$ cat config.mk
export PLATFORM = asap7
export DESIGN_NAME = frame_sequencer_flat
export DESIGN_NICKNAME = d
export VERILOG_FILES = /design/src/rtl/frame_sequencer_if.sv /design/src/rtl/frame_sequencer.sv /design/src/flat_wrapper.sv
export SDC_FILE = /design/constraint.sdc
export NUM_CORES = 1
export LEC_CHECK = 0
export ABC_CLOCK_PERIOD_IN_PS = 590
export BUFFER_PORTS_ARGS = -buffer_cell BUFx2_ASAP7_75t_R
export CAP_MARGIN = 20
export CORE_MARGIN = 1
export CORE_UTILIZATION = 62
export CORNER = WC
export DETAILED_ROUTE_END_ITERATION = 10
export PLACE_DENSITY = 0.85
export SKIP_LAST_GASP = 1
export SYNTH_ARGS = -nofsm -noshare
export SYNTH_HDL_FRONTEND = slang
export SYNTH_SLANG_ARGS = --single-unit
$ cat constraint.sdc
# times in ps, capacitances in fF
create_clock -name CLK -period 590 [get_ports CLK]
set_input_delay 118 -clock CLK [delete_from_list [all_inputs] [get_ports CLK]]
set_output_delay 118 -clock CLK [all_outputs]
set_load 5 [all_outputs]
$ cat src/rtl/frame_sequencer_if.sv
// Strobe/data/pulse bundle between the APU core (master) and the frame sequencer (slave).
interface frame_sequencer_if;
  logic       ACLK1;
  logic       W4017;
  logic       RD4015;
  logic [7:0] DB;
  logic       n_LFO1;
  logic       n_LFO2;
  logic       INT;

  modport master (
    output ACLK1, W4017, RD4015, DB,
    input  n_LFO1, n_LFO2, INT
  );

  modport slave (
    input  ACLK1, W4017, RD4015, DB,
    output n_LFO1, n_LFO2, INT
  );
endinterface

$ cat src/rtl/frame_sequencer.sv
// APU frame sequencer: 4/5-step cycle counter driving quarter/half-frame pulses and the frame IRQ.
// Optional macro FRAME_SEQUENCER_FAST_EN shrinks the step points to 16/32/48/64/80 for short simulations.
module frame_sequencer (
  input  logic              CLK,
  input  logic              n_RES,
  frame_sequencer_if.slave  bus
);

`ifdef FRAME_SEQUENCER_FAST_EN
  localparam logic [14:0] S1 = 15'd16;
  localparam logic [14:0] S2 = 15'd32;
  localparam logic [14:0] S3 = 15'd48;
  localparam logic [14:0] S4 = 15'd64;
  localparam logic [14:0] S5 = 15'd80;
`else
  localparam logic [14:0] S1 = 15'd3728;
  localparam logic [14:0] S2 = 15'd7456;
  localparam logic [14:0] S3 = 15'd11185;
  localparam logic [14:0] S4 = 15'd14914;
  localparam logic [14:0] S5 = 15'd18640;
`endif

  logic [14:0] cnt_q,  cnt_d;
  logic        mode_q, mode_d;
  logic        inh_q,  inh_d;
  logic        irq_q,  irq_d;
  logic        pend_q, pend_d;
  logic        lfo1_q, lfo1_d;
  logic        lfo2_q, lfo2_d;

  logic        at_s1, at_s2, at_s3, at_s4, at_s5;
  logic        quarter_hit, half_hit, last_step;
  logic        cnt_reset, irq_set, irq_clr;
  logic        db_unused;

  assign db_unused = ^bus.DB[5:0];

  // S4 only counts as a step in 4-step mode, S5 only in 5-step mode
  assign at_s1 = (cnt_q == S1);
  assign at_s2 = (cnt_q == S2);
  assign at_s3 = (cnt_q == S3);
  assign at_s4 = (cnt_q == S4) && !mode_q;
  assign at_s5 = (cnt_q == S5) &&  mode_q;

  assign quarter_hit = at_s1 || at_s2 || at_s3 || at_s4 || at_s5;
  assign half_hit    = at_s2 || at_s4 || at_s5;
  assign last_step   = at_s4 || at_s5;

  // A write on this very edge defers the pending reload to the next APU cycle
  assign cnt_reset = bus.ACLK1 && pend_q && !bus.W4017;
  assign irq_set   = bus.ACLK1 && !cnt_reset && at_s4 && !inh_q;
  assign irq_clr   = bus.RD4015 || (bus.W4017 && bus.DB[6]);

  always_comb begin
    cnt_d  = cnt_q;
    mode_d = mode_q;
    inh_d  = inh_q;
    pend_d = pend_q;
    lfo1_d = lfo1_q;
    lfo2_d = lfo2_q;
    irq_d  = irq_q;

    if (cnt_reset) begin
      cnt_d  = 15'd0;
      pend_d = 1'b0;
      lfo1_d = !mode_q;
      lfo2_d = !mode_q;
    end else if (bus.ACLK1) begin
      cnt_d  = last_step ? 15'd0 : cnt_q + 15'd1;
      lfo1_d = !quarter_hit;
      lfo2_d = !half_hit;
    end

    if (bus.W4017) begin
      mode_d = bus.DB[7];
      inh_d  = bus.DB[6];
      pend_d = 1'b1;
    end

    if (irq_set)
      irq_d = 1'b1;
    else if (irq_clr)
      irq_d = 1'b0;
  end

  always_ff @(posedge CLK) begin
    if (!n_RES) begin
      cnt_q  <= 15'd0;
      mode_q <= 1'b0;
      inh_q  <= 1'b0;
      pend_q <= 1'b0;
      irq_q  <= 1'b0;
      lfo1_q <= 1'b1;
      lfo2_q <= 1'b1;
    end else begin
      cnt_q  <= cnt_d;
      mode_q <= mode_d;
      inh_q  <= inh_d;
      pend_q <= pend_d;
      irq_q  <= irq_d;
      lfo1_q <= lfo1_d;
      lfo2_q <= lfo2_d;
    end
  end

  assign bus.n_LFO1 = lfo1_q;
  assign bus.n_LFO2 = lfo2_q;
  assign bus.INT    = irq_q;

endmodule

$ cat src/flat_wrapper.sv
// flat-port wrapper written by rule: the top's interface ports become plain ports
module frame_sequencer_flat 
  (CLK, n_RES, bus_ACLK1, bus_W4017, bus_RD4015, bus_DB, bus_n_LFO1, bus_n_LFO2, bus_INT);
  frame_sequencer_if bus_i ();
  input  logic CLK;
  input  logic n_RES;
  input wire logic [$bits(bus_i.ACLK1)-1:0] bus_ACLK1;
  input wire logic [$bits(bus_i.W4017)-1:0] bus_W4017;
  input wire logic [$bits(bus_i.RD4015)-1:0] bus_RD4015;
  input wire logic [$bits(bus_i.DB)-1:0] bus_DB;
  output wire logic [$bits(bus_i.n_LFO1)-1:0] bus_n_LFO1;
  output wire logic [$bits(bus_i.n_LFO2)-1:0] bus_n_LFO2;
  output wire logic [$bits(bus_i.INT)-1:0] bus_INT;
  assign bus_i.ACLK1 = bus_ACLK1;
  assign bus_i.W4017 = bus_W4017;
  assign bus_i.RD4015 = bus_RD4015;
  assign bus_i.DB = bus_DB;
  assign bus_n_LFO1 = bus_i.n_LFO1;
  assign bus_n_LFO2 = bus_i.n_LFO2;
  assign bus_INT = bus_i.INT;
  frame_sequencer u_core (.CLK(CLK), .n_RES(n_RES), .bus(bus_i));
endmodule
==> impl_metrics.csv, run 1 <==
group,metric,value,unit
run_status,status,"finished, final reports clean",
synth,synth.net_count,150,
sta,fin_hold_ws,82.8,ps
flow_run,cap_violations,0,
sta,rsz0062_at_grt,"no",
final_layout,drive_gt1_share,29.9,%
floorplanning,fp-row-count,19,
drt,route.m4.wl,19,µm
sta,worst_slew_pin_slew,129,ps
sta,drv_slew,0,
sta,worst_slack,166,ps
sta,hold_viol,0,
sta,fmax,2.36,GHz
clocking,clkTransAtPathRegs,55,ps
min_path,holdPathStages,2,
synth,synth_cells,137,
final_layout,finalInstanceArea,18.9,µm²
global_routing,grt_usage,6.77,%
sta,min_period,424,ps
floorplanning,io_pins,16,
synth,synth-seq-area-share,34.8,%
setup_path,worstSetupPathType,"flop to flop",
synth,ys_ff_latch,21,
drt,wl,277,µm
setup_path,cp-start-kind,"flop",
floorplanning,initial_utilization,64.8,%
drt,first_pass_iters,2,
floorplanning,dieHeight,7.33,µm
setup_path,r2r_end,"u_core.bus.n_LFO1",
drt,m2_length,109,µm
global_routing,grt_pass1_wl,471,µm
drt,wl_per_cell,1.52,µm
final_layout,syn_to_final_growth,7.46,%
power,p_leak,222,nW
setup_path,arrival,500,ps
min_path,min_from,"n_RES",
sta,max_slew_margin,59.7,%
clocking,cts_tree,"built",
synth,synth.area.top_cells,"DFFHQNx1, OR5x1, AND3x1",
sta,min_period_over_period,71.9,%
final_layout,fin_nets,158,
final_layout,post-route-util,69.7,%
drt,route.detailed.drc,0,
synth,ys_types,32,
sta,tns,0,ps
synth,ys_warn_count,1,
final_layout,seq_area,6.12,µm²
floorplanning,coreArea,27.1,µm²
setup_path,reg2reg_from,"u_core.cnt_q[6]",
synth,synth_top_area_share,34.8,%
clocking,clockRootBuffer,"BUFx2",
setup_path,worstRegToRegCells,5,
clocking,cts_setup_buffers,0,
drt,drt_iter0_drc,34,
clocking,cts-buffers-inserted,3,
setup_path,r2r_setup_slack,166,ps
final_layout,multi_input_area,9.91,µm²
drt,ant_nets,0,
placed_design,gp_congestion,0.530,
final_layout,fin_cells,182,
clocking,cts_sinks,21,
power,p_per_area,2970,mW/mm²
setup_path,cp_max_fo,7,
placed_design,placedCellCount,178,
global_routing,grt_pass1_vias,1138,
clocking,clockBufferDepth,2,
floorplanning,dieArea,53.7,µm²
clocking,ctsHoldBuffers,0,
power,total_power,56.2,µW
global_routing,gr-total-overflow,0,
min_path,holdPathEnd,"u_core.bus.INT",
clocking,insertion_delay,70,ps
floorplanning,die_w,7.33,µm
synth,yosysTopAreaCell,"DFFHQNx1",
min_path,hp-class,"primary input to flop",
drt,route.m3.wl,135,µm
placed_design,dp_slack,102,ps
setup_path,worstSetupEndpointType,"flop",
placed_design,io_buffers,9,
sta,skew,6.41,ps
drt,vias,1231,
clocking,cts_resized,0,
synth,netlist_area,17.6,µm²
final_layout,final_cell_mix,"DFFHQNx1, INVx1, BUFx2",
synth,avgSynthCellArea,0.128,µm²
drt,viasPerCell,6.76,
setup_path,crit_required,666,ps
final_layout,final_common_cell,"DFFHQNx1",
final_layout,diodes,0,
placed_design,place_area,18.6,µm²
clocking,h-tree-depth,1,
placed_design,hpwlAfterDp,216,µm
power,vdd_ir_drop_max,1.59,mV
final_layout,num-fill-cells,139,
sta,setup_viol,0,
global_routing,grt_max_degree,18,
cell families after synthesis:
logic type | after synthesis | share of synthesized area (%)
and+or+nand+nor | 71 | 40.0
buffers and inverters | 23 | 8.86
DFF | 21 | 34.8
AOI/OAI and AO/OA | 15 | 9.78
xor gates and xnor gates | 7 | 6.55
where the power goes:
part / switching (mW) / leakage (nW) / internal [mW]
Sequential: 0.000865 / 55.8 / 0.0340
Clock: 0.00979 / 3.77 / 0.00538
Combinational: 0.00329 / 163 / 0.00268
registers in the layout, indices dropped and copies added (netlist names):
| name | count |
|---|---|
| u_core.cnt_q | 15 |
| u_core.mode_q | 1 |
| u_core.bus.INT | 1 |
| u_core.bus.n_LFO1 | 1 |
| u_core.inh_q | 1 |
| u_core.bus.n_LFO2 | 1 |
| u_core.pend_q | 1 |
worst max-delay path by stage:
stage | from | to | cells past startpoint
2_1_floorplan | bus_ACLK1 | u_core.cnt_q[6] | 6
3_3_place_gp | bus_ACLK1 | u_core.cnt_q[9] | 6
3_5_place_dp | bus_ACLK1 | u_core.cnt_q[9] | 6
4_1_cts | u_core.cnt_q[6] | u_core.bus.n_LFO1 | 5
5_1_grt | u_core.cnt_q[6] | u_core.bus.n_LFO1 | 5
6_report | u_core.cnt_q[6] | u_core.bus.n_LFO1 | 5
critical path, stage by stage (launching register included):
cell and delay (ps):
DFFHQNx1 126, OR2x6 63, OR5x1 72, OR5x1 82
AND3x1 35, AO221x2 51
layout make-up:
type | instances | area share (%)
timing repair buffer | 10 | 3.86
sequential | 21 | 32.4
inverter | 16 | 3.93
multi-input combinational | 93 | 52.4
clock buffer | 4 | 1.54
tap | 38 | 5.86
cells in the mapped netlist (all sizes together):
cell,number
AND2,3
AND3,13
AND4,3
AND5,1
AO21,2
AO221,1
AOI21,2
AOI211,1
BUF,7
DFFHQN,21
INV,16
NAND2,10
NOR2,4
NOR3,2
OA21,5
OA211,2
OAI21,2
OR2,6
OR3,10
OR4,8
OR5,11
XNOR2,5
XOR2,2
routing by layer:
layer | GRT usage, % | part of all wire, % | vias to the layer above
M7 | 0 | 0 | -
M6 | 0 | 0 | 0
M5 | 2.88 | 4.0 | 0
M4 | 1.69 | 6.9 | 15
M3 | 13.7 | 49 | 68
M2 | 14.8 | 39 | 648
M1 | - | - | 500
Note: power is estimated with default switching activity, not from simulation.
==> run 2, diff against run 1 <==
ABC_CLOCK_PERIOD_IN_PS = 400   (was 590)
CORE_UTILIZATION = 57   (was 62)
PLACE_DENSITY = 0.8   (was 0.85)
clock period = 400 ps   (was 590 ps; I/O delays follow)
==> run 2 against run 1 <==
  * Final cell count increased by 11%
  * Clock skew decreased by 0.32 ps
  * Clock power is 47% higher
  * Maximum frequency rose by 6.3%
  * Final area grew 7.5%
  * First-iteration DRC count increased by 8.8%
  * Critical path type unchanged
  * Highest routed layer unchanged
  * Worst hold slack got worse by 37 ps
  * Flip-flop and latch count is the same
  * Critical endpoint is now u_core.cnt_q[9]
==> impl_metrics.csv, run 2 (synthesis gave the netlist of run 1 again) <==
group,metric,value,unit
floorplanning,fp-row-count,20,
global_routing,grt_pass1_wl,538,µm
setup_path,worstSetupEndpointType,"flop",
setup_path,worstRegToRegCells,4,
drt,wl,301,µm
power,total_power,84.8,µW
floorplanning,initial_utilization,59.2,%
min_path,hp-class,"primary input to flop",
drt,viasPerCell,6.53,
clocking,clockBufferDepth,2,
setup_path,reg2reg_from,"u_core.cnt_q[0]",
placed_design,io_buffers,9,
run_status,status,"finished, final reports clean",
setup_path,cp_max_fo,7,
floorplanning,io_pins,16,
clocking,insertion_delay,71,ps
placed_design,gp_congestion,0.513,
clocking,cts_tree,"built",
min_path,holdPathStages,2,
sta,hold_viol,0,
power,p_per_area,4170,mW/mm²
global_routing,grt_use_m3,14.7,%
clocking,h-tree-depth,1,
drt,vias,1320,
drt,route.detailed.drc,0,
drt,route.m3.wl,156,µm
setup_path,cp-start-kind,"flop",
setup_path,slowest_stage,"OR5x1",
clocking,cts-buffers-inserted,3,
final_layout,largest_reg_flops,15,
sta,drv_slew,0,
setup_path,critPathTopFamily,"simple AND/OR/NAND/NOR gates",
setup_path,arrival,455,ps
setup_path,path_buf_inv,0,
power,vdd_ir_drop_max,3.84,mV
power,pwr-share-comb,13.1,%
placed_design,hpwlAfterDp,241,µm
sta,rsz0062_at_grt,"yes",
sta,min_period,399,ps
power,p_switching,21.2,µW
global_routing,grt_usage,7.02,%
drt,wl_per_cell,1.49,µm
sta,fin_hold_ws,45.8,ps
final_layout,largest-register,"u_core.cnt_q",
setup_path,r2r_end,"u_core.cnt_q[9]",
min_path,min_from,"bus_W4017",
setup_path,r2r_setup_slack,0.7,ps
sta,skew,6.09,ps
final_layout,final_cell_mix,"BUFx2, DFFHQNx1, INVx1",
global_routing,gr-total-overflow,0,
setup_path,worstSetupPathType,"flop to flop",
drt,route.m4.wl,27,µm
final_layout,fin_cells,202,
floorplanning,die_w,7.56,µm
power,internal_power,63.3,µW
global_routing,gr-max-usage-layer,"M2",
power,power_frac_seq,60.4,%
drt,m2_length,108,µm
global_routing,grt_use_m2,15.4,%
setup_path,slowest_delay,105,ps
power,sw_frac_of_total,25.0,%
drt,first_pass_iters,4,
final_layout,syn_to_final_growth,15.5,%
sta,worst_slew_pin_slew,81.5,ps
global_routing,grt_util_m4,1.22,%
drt,drt_iter0_drc,37,
global_routing,grt_max_degree,12,
clocking,cts_sinks,21,
sta,setup_viol,0,
placed_design,placedCellCount,196,
clocking,clkTransAtPathRegs,54,ps
drt,ant_nets,0,
min_path,holdPathEnd,"u_core.pend_q",
floorplanning,dieArea,57.1,µm²
sta,fmax,2.50,GHz
clocking,clockRootBuffer,"BUFx2",
final_layout,drive_gt1_share,38.3,%
sta,min_period_over_period,99.8,%
final_layout,diodes,0,
power,p_leak,249,nW
power,p_clk_share,26.5,%
flow_run,cap_violations,0,
global_routing,grt_pass1_vias,1275,
sta,max_slew_margin,74.5,%
floorplanning,coreArea,29.7,µm²
setup_path,crit_required,456,ps
setup_path,path_cells,"OR5x1 -> OR5x2 -> XNOR2x2 -> AND3x1",
floorplanning,dieHeight,7.56,µm
final_layout,fin_nets,176,
final_layout,final_common_cell,"BUFx2",
[run 2: cell types whose count changed in the layout (fill, tap and decap cells not counted), sizes merged]
cell | before | now
BUF | 14 | 32
[run 2: cell type report]
| type | instances | area, µm² |
|---|---|---|
| Inverter | 16 | 0.744 |
| Tap cell | 40 | 1.17 |
| Fill cell | 168 | 9.42 |
| Clock buffer | 4 | 0.292 |
| Timing Repair Buffer | 28 | 2.07 |
| Sequential cell | 21 | 6.12 |
| Multi-Input combinational cell | 93 | 9.93 |
[run 2: worst max path at each step]
stage | start | to | slack [ps] | cells past startpoint
final | u_core.cnt_q[0] | u_core.cnt_q[9] | 0.7 | 4
after global placement | bus_ACLK1 | u_core.cnt_q[9] | -16 | 6
after CTS | u_core.cnt_q[2] | u_core.cnt_q[9] | -0.4 | 4
after detailed placement | bus_ACLK1 | u_core.cnt_q[9] | -16 | 6
after floorplan | u_core.cnt_q[6] | u_core.bus.n_LFO1 | 1 | 5
after global routing | u_core.cnt_q[0] | u_core.cnt_q[9] | -8 | 4
[run 2: metal layers]
metal,up-vias,part of all wire (%)
M1,536,-
M7,-,0
M5,0,3.0
M3,84,52
M4,10,9.0
M6,0,0
M2,690,36
[run 2: what timing repair did]
item | in CTS | in global routing
endpoints found under the setup margin | 3 | 3
hold buffers | 0 | 0
gates resized for setup | 1 | 0
setup buffers | 0 | 2
pin swaps | 1 | 1
[run 2: power groups by stage]
stage               sequential (mW)  combinational [mW]  clock [mW]
floorplan                    0.0534             0.00721           0
global placement             0.0533              0.0107           0
detailed placement           0.0533              0.0108           0
CTS                          0.0512              0.0109      0.0226
global route                 0.0514              0.0116      0.0243
finish                       0.0512              0.0111      0.0224
[run 2: metrics by stage]
stage / TNS (ps) / util, % / setup slack (ps) / area [µm²]
after CTS: -0.386 / 67.8 / -0.386 / 20.2
final: 0 / 68.3 / 0.712 / 20.3
after global routing: -10.6 / 68.3 / -8.16 / 20.3
after floorplan: 0 / - / 1.24 / 17.6
after global placement: -19.0 / 66.8 / -16.4 / 19.9
after detailed placement: -17.3 / 66.8 / -16.3 / 19.9
==> run 3, diff against run 2 <==
BUFFER_PORTS_ARGS = -buffer_cell BUFx4_ASAP7_75t_R   (was -buffer_cell BUFx2_ASAP7_75t_R)
HOLD_SLACK_MARGIN = 15.0   (was not set)
==> run 3 against run 2 <==
  * Global-route usage shrank 0.19 points
  * Combinational power grew 6%
  * Worst setup slack gained 5.0 ps
  * Final cell count grew 0.50%
  * Sequential share of layout area shrank 0.63 points
  * Register-to-register slack gained 5 ps
  * Via count grew 1.9%
  * Largest cell class unchanged
  * Maximum frequency grew 1.3%
  * Count of clock-buffer cells in the layout is the same
  * Utilization grew 1.5 points
==> impl_metrics.csv, run 3 (synthesis gave the netlist of run 1 again) <==
group,metric,value,unit
power,total_power,92.5,µW
final_layout,finalInstanceArea,20.8,µm²
setup_path,slowest_stage,"OR5x1",
placed_design,dp_slack,-21.9,ps
setup_path,arrival,449,ps
sta,rsz0062_at_grt,"yes",
clocking,clockBufferDepth,2,
floorplanning,initial_utilization,59.2,%
clocking,clkTransAtPathRegs,61,ps
drt,viasPerCell,6.63,
min_path,hp-class,"primary input to flop",
sta,fmax,2.54,GHz
sta,skew,8.98,ps
clocking,h-tree-depth,1,
setup_path,cp_max_fo,6,
drt,ant_nets,0,
drt,first_pass_iters,3,
setup_path,cp-start-kind,"flop",
sta,min_period,394,ps
sta,hold_viol,0,
drt,m2_length,118,µm
floorplanning,dieHeight,7.56,µm
clocking,cts_resized,0,
final_layout,syn_to_final_growth,18.0,%
drt,route.m4.wl,23,µm
floorplanning,fp-row-count,20,
floorplanning,coreArea,29.7,µm²
global_routing,grt_max_degree,13,
sta,worst_slew_pin_slew,89.9,ps
clocking,clockRootBuffer,"BUFx2",
floorplanning,die_w,7.56,µm
drt,wl_per_cell,1.49,µm
final_layout,drive_gt1_share,38.0,%
flow_run,cap_violations,0,
floorplanning,io_pins,16,
power,vdd_ir_drop_max,2.87,mV
drt,vias,1345,
sta,setup_viol,0,
clocking,ctsHoldBuffers,0,
sta,worst_slack,5.68,ps
clocking,cts_tree,"built",
setup_path,crit_required,454,ps
placed_design,gp_congestion,0.507,
placed_design,io_buffers,9,
final_layout,fin_nets,177,
placed_design,place_area,20.1,µm²
sta,min_period_over_period,98.6,%
setup_path,path_cells,"OR5x1 -> OR5x2 -> XNOR2x2 -> AND3x1",
final_layout,largest_reg_flops,15,
setup_path,slowest_delay,103,ps
clocking,cts_sinks,21,
drt,route.detailed.drc,0,
setup_path,worstSetupPathType,"flop to flop",
power,p_leak,261,nW
sta,fin_hold_ws,46.1,ps
drt,wl,303,µm
final_layout,final_cell_mix,"BUFx2, DFFHQNx1, INVx1",
final_layout,largest-register,"u_core.cnt_q",
final_layout,final_common_cell,"BUFx2",
global_routing,grt_usage,6.83,%
drt,drt_iter0_drc,27,
setup_path,worstSetupEndpointType,"flop",
global_routing,gr-total-overflow,0,
sta,tns,0,ps
sta,drv_slew,0,
global_routing,grt_pass1_vias,1278,
placed_design,hpwlAfterDp,240,µm
global_routing,grt_pass1_wl,534,µm
drt,route.m3.wl,154,µm
floorplanning,dieArea,57.1,µm²
sta,max_slew_margin,71.9,%
clocking,insertion_delay,72,ps
final_layout,diodes,0,
final_layout,seq_area,6.12,µm²
final_layout,num-fill-cells,138,
run_status,status,"finished, final reports clean",
clocking,cts-buffers-inserted,3,
final_layout,multi_input_area,9.91,µm²
power,p_per_area,4460,mW/mm²
-- run 3: cell types whose count changed in the layout (fill, tap and decap cells not counted) --
cell	change
BUFx10	+1
BUFx3	-1
AO21x1	+1
BUFx2	-8
AO21x2	-1
BUFx4	+9
-- run 3: power by group --
group | leakage, nW | total (mW) | switching [mW] | internal, mW
registers | 55.8 | 0.0511 | 0.000909 | 0.0502
clock network | 7.07 | 0.0296 | 0.0153 | 0.0143
logic | 198 | 0.0118 | 0.00570 | 0.00588
-- run 3: path summary, 6_finish.rpt --
check             startpoint              end  slack, ps  cells after the start
max          u_core.cnt_q[2]  u_core.cnt_q[9]          6                      4
min                    n_RES    u_core.pend_q         46                      2
min reg2reg  u_core.cnt_q[3]  u_core.cnt_q[3]        105                      2
max reg2reg  u_core.cnt_q[2]  u_core.cnt_q[9]          6                      4
-- run 3: area by class of cell --
class                      instances  area share, %
inverter                          16           3.58
tap                               40           5.62
multi-input combinational         93           47.8
timing repair buffer              29           11.5
sequential                        21           29.5
clock buffer                       4           2.04
-- run 3: routing by layer --
| metal | share of wire (%) | GRT usage [%] |
|---|---|---|
| M2 | 39 | 15.5 |
| M3 | 51 | 14.3 |
| M4 | 7.6 | 1.08 |
| M5 | 2.6 | 2.20 |
| M6 | 0 | 0 |
| M7 | 0 | 0 |
-- run 3: metrics by stage --
step           utilization [%]  instances
2_1_floorplan                -        137
3_3_place_gp              67.6        196
3_5_place_dp              67.6        196
4_1_cts                   69.3        201
5_1_grt                   69.8        203
6_report                  69.8        203
-- run 3: critical path, delay by kind of cell (launching register included) --
family	cells	cell delay, ps
DFF	1	101
xor gates and xnor gates	1	46
and+or+nand+nor	3	231
-- run 3: repair_timing --
item | in CTS | in global routing
endpoints found under the setup margin | 1 | 1
pin swaps | 1 | 1
setup buffers | 1 | 2
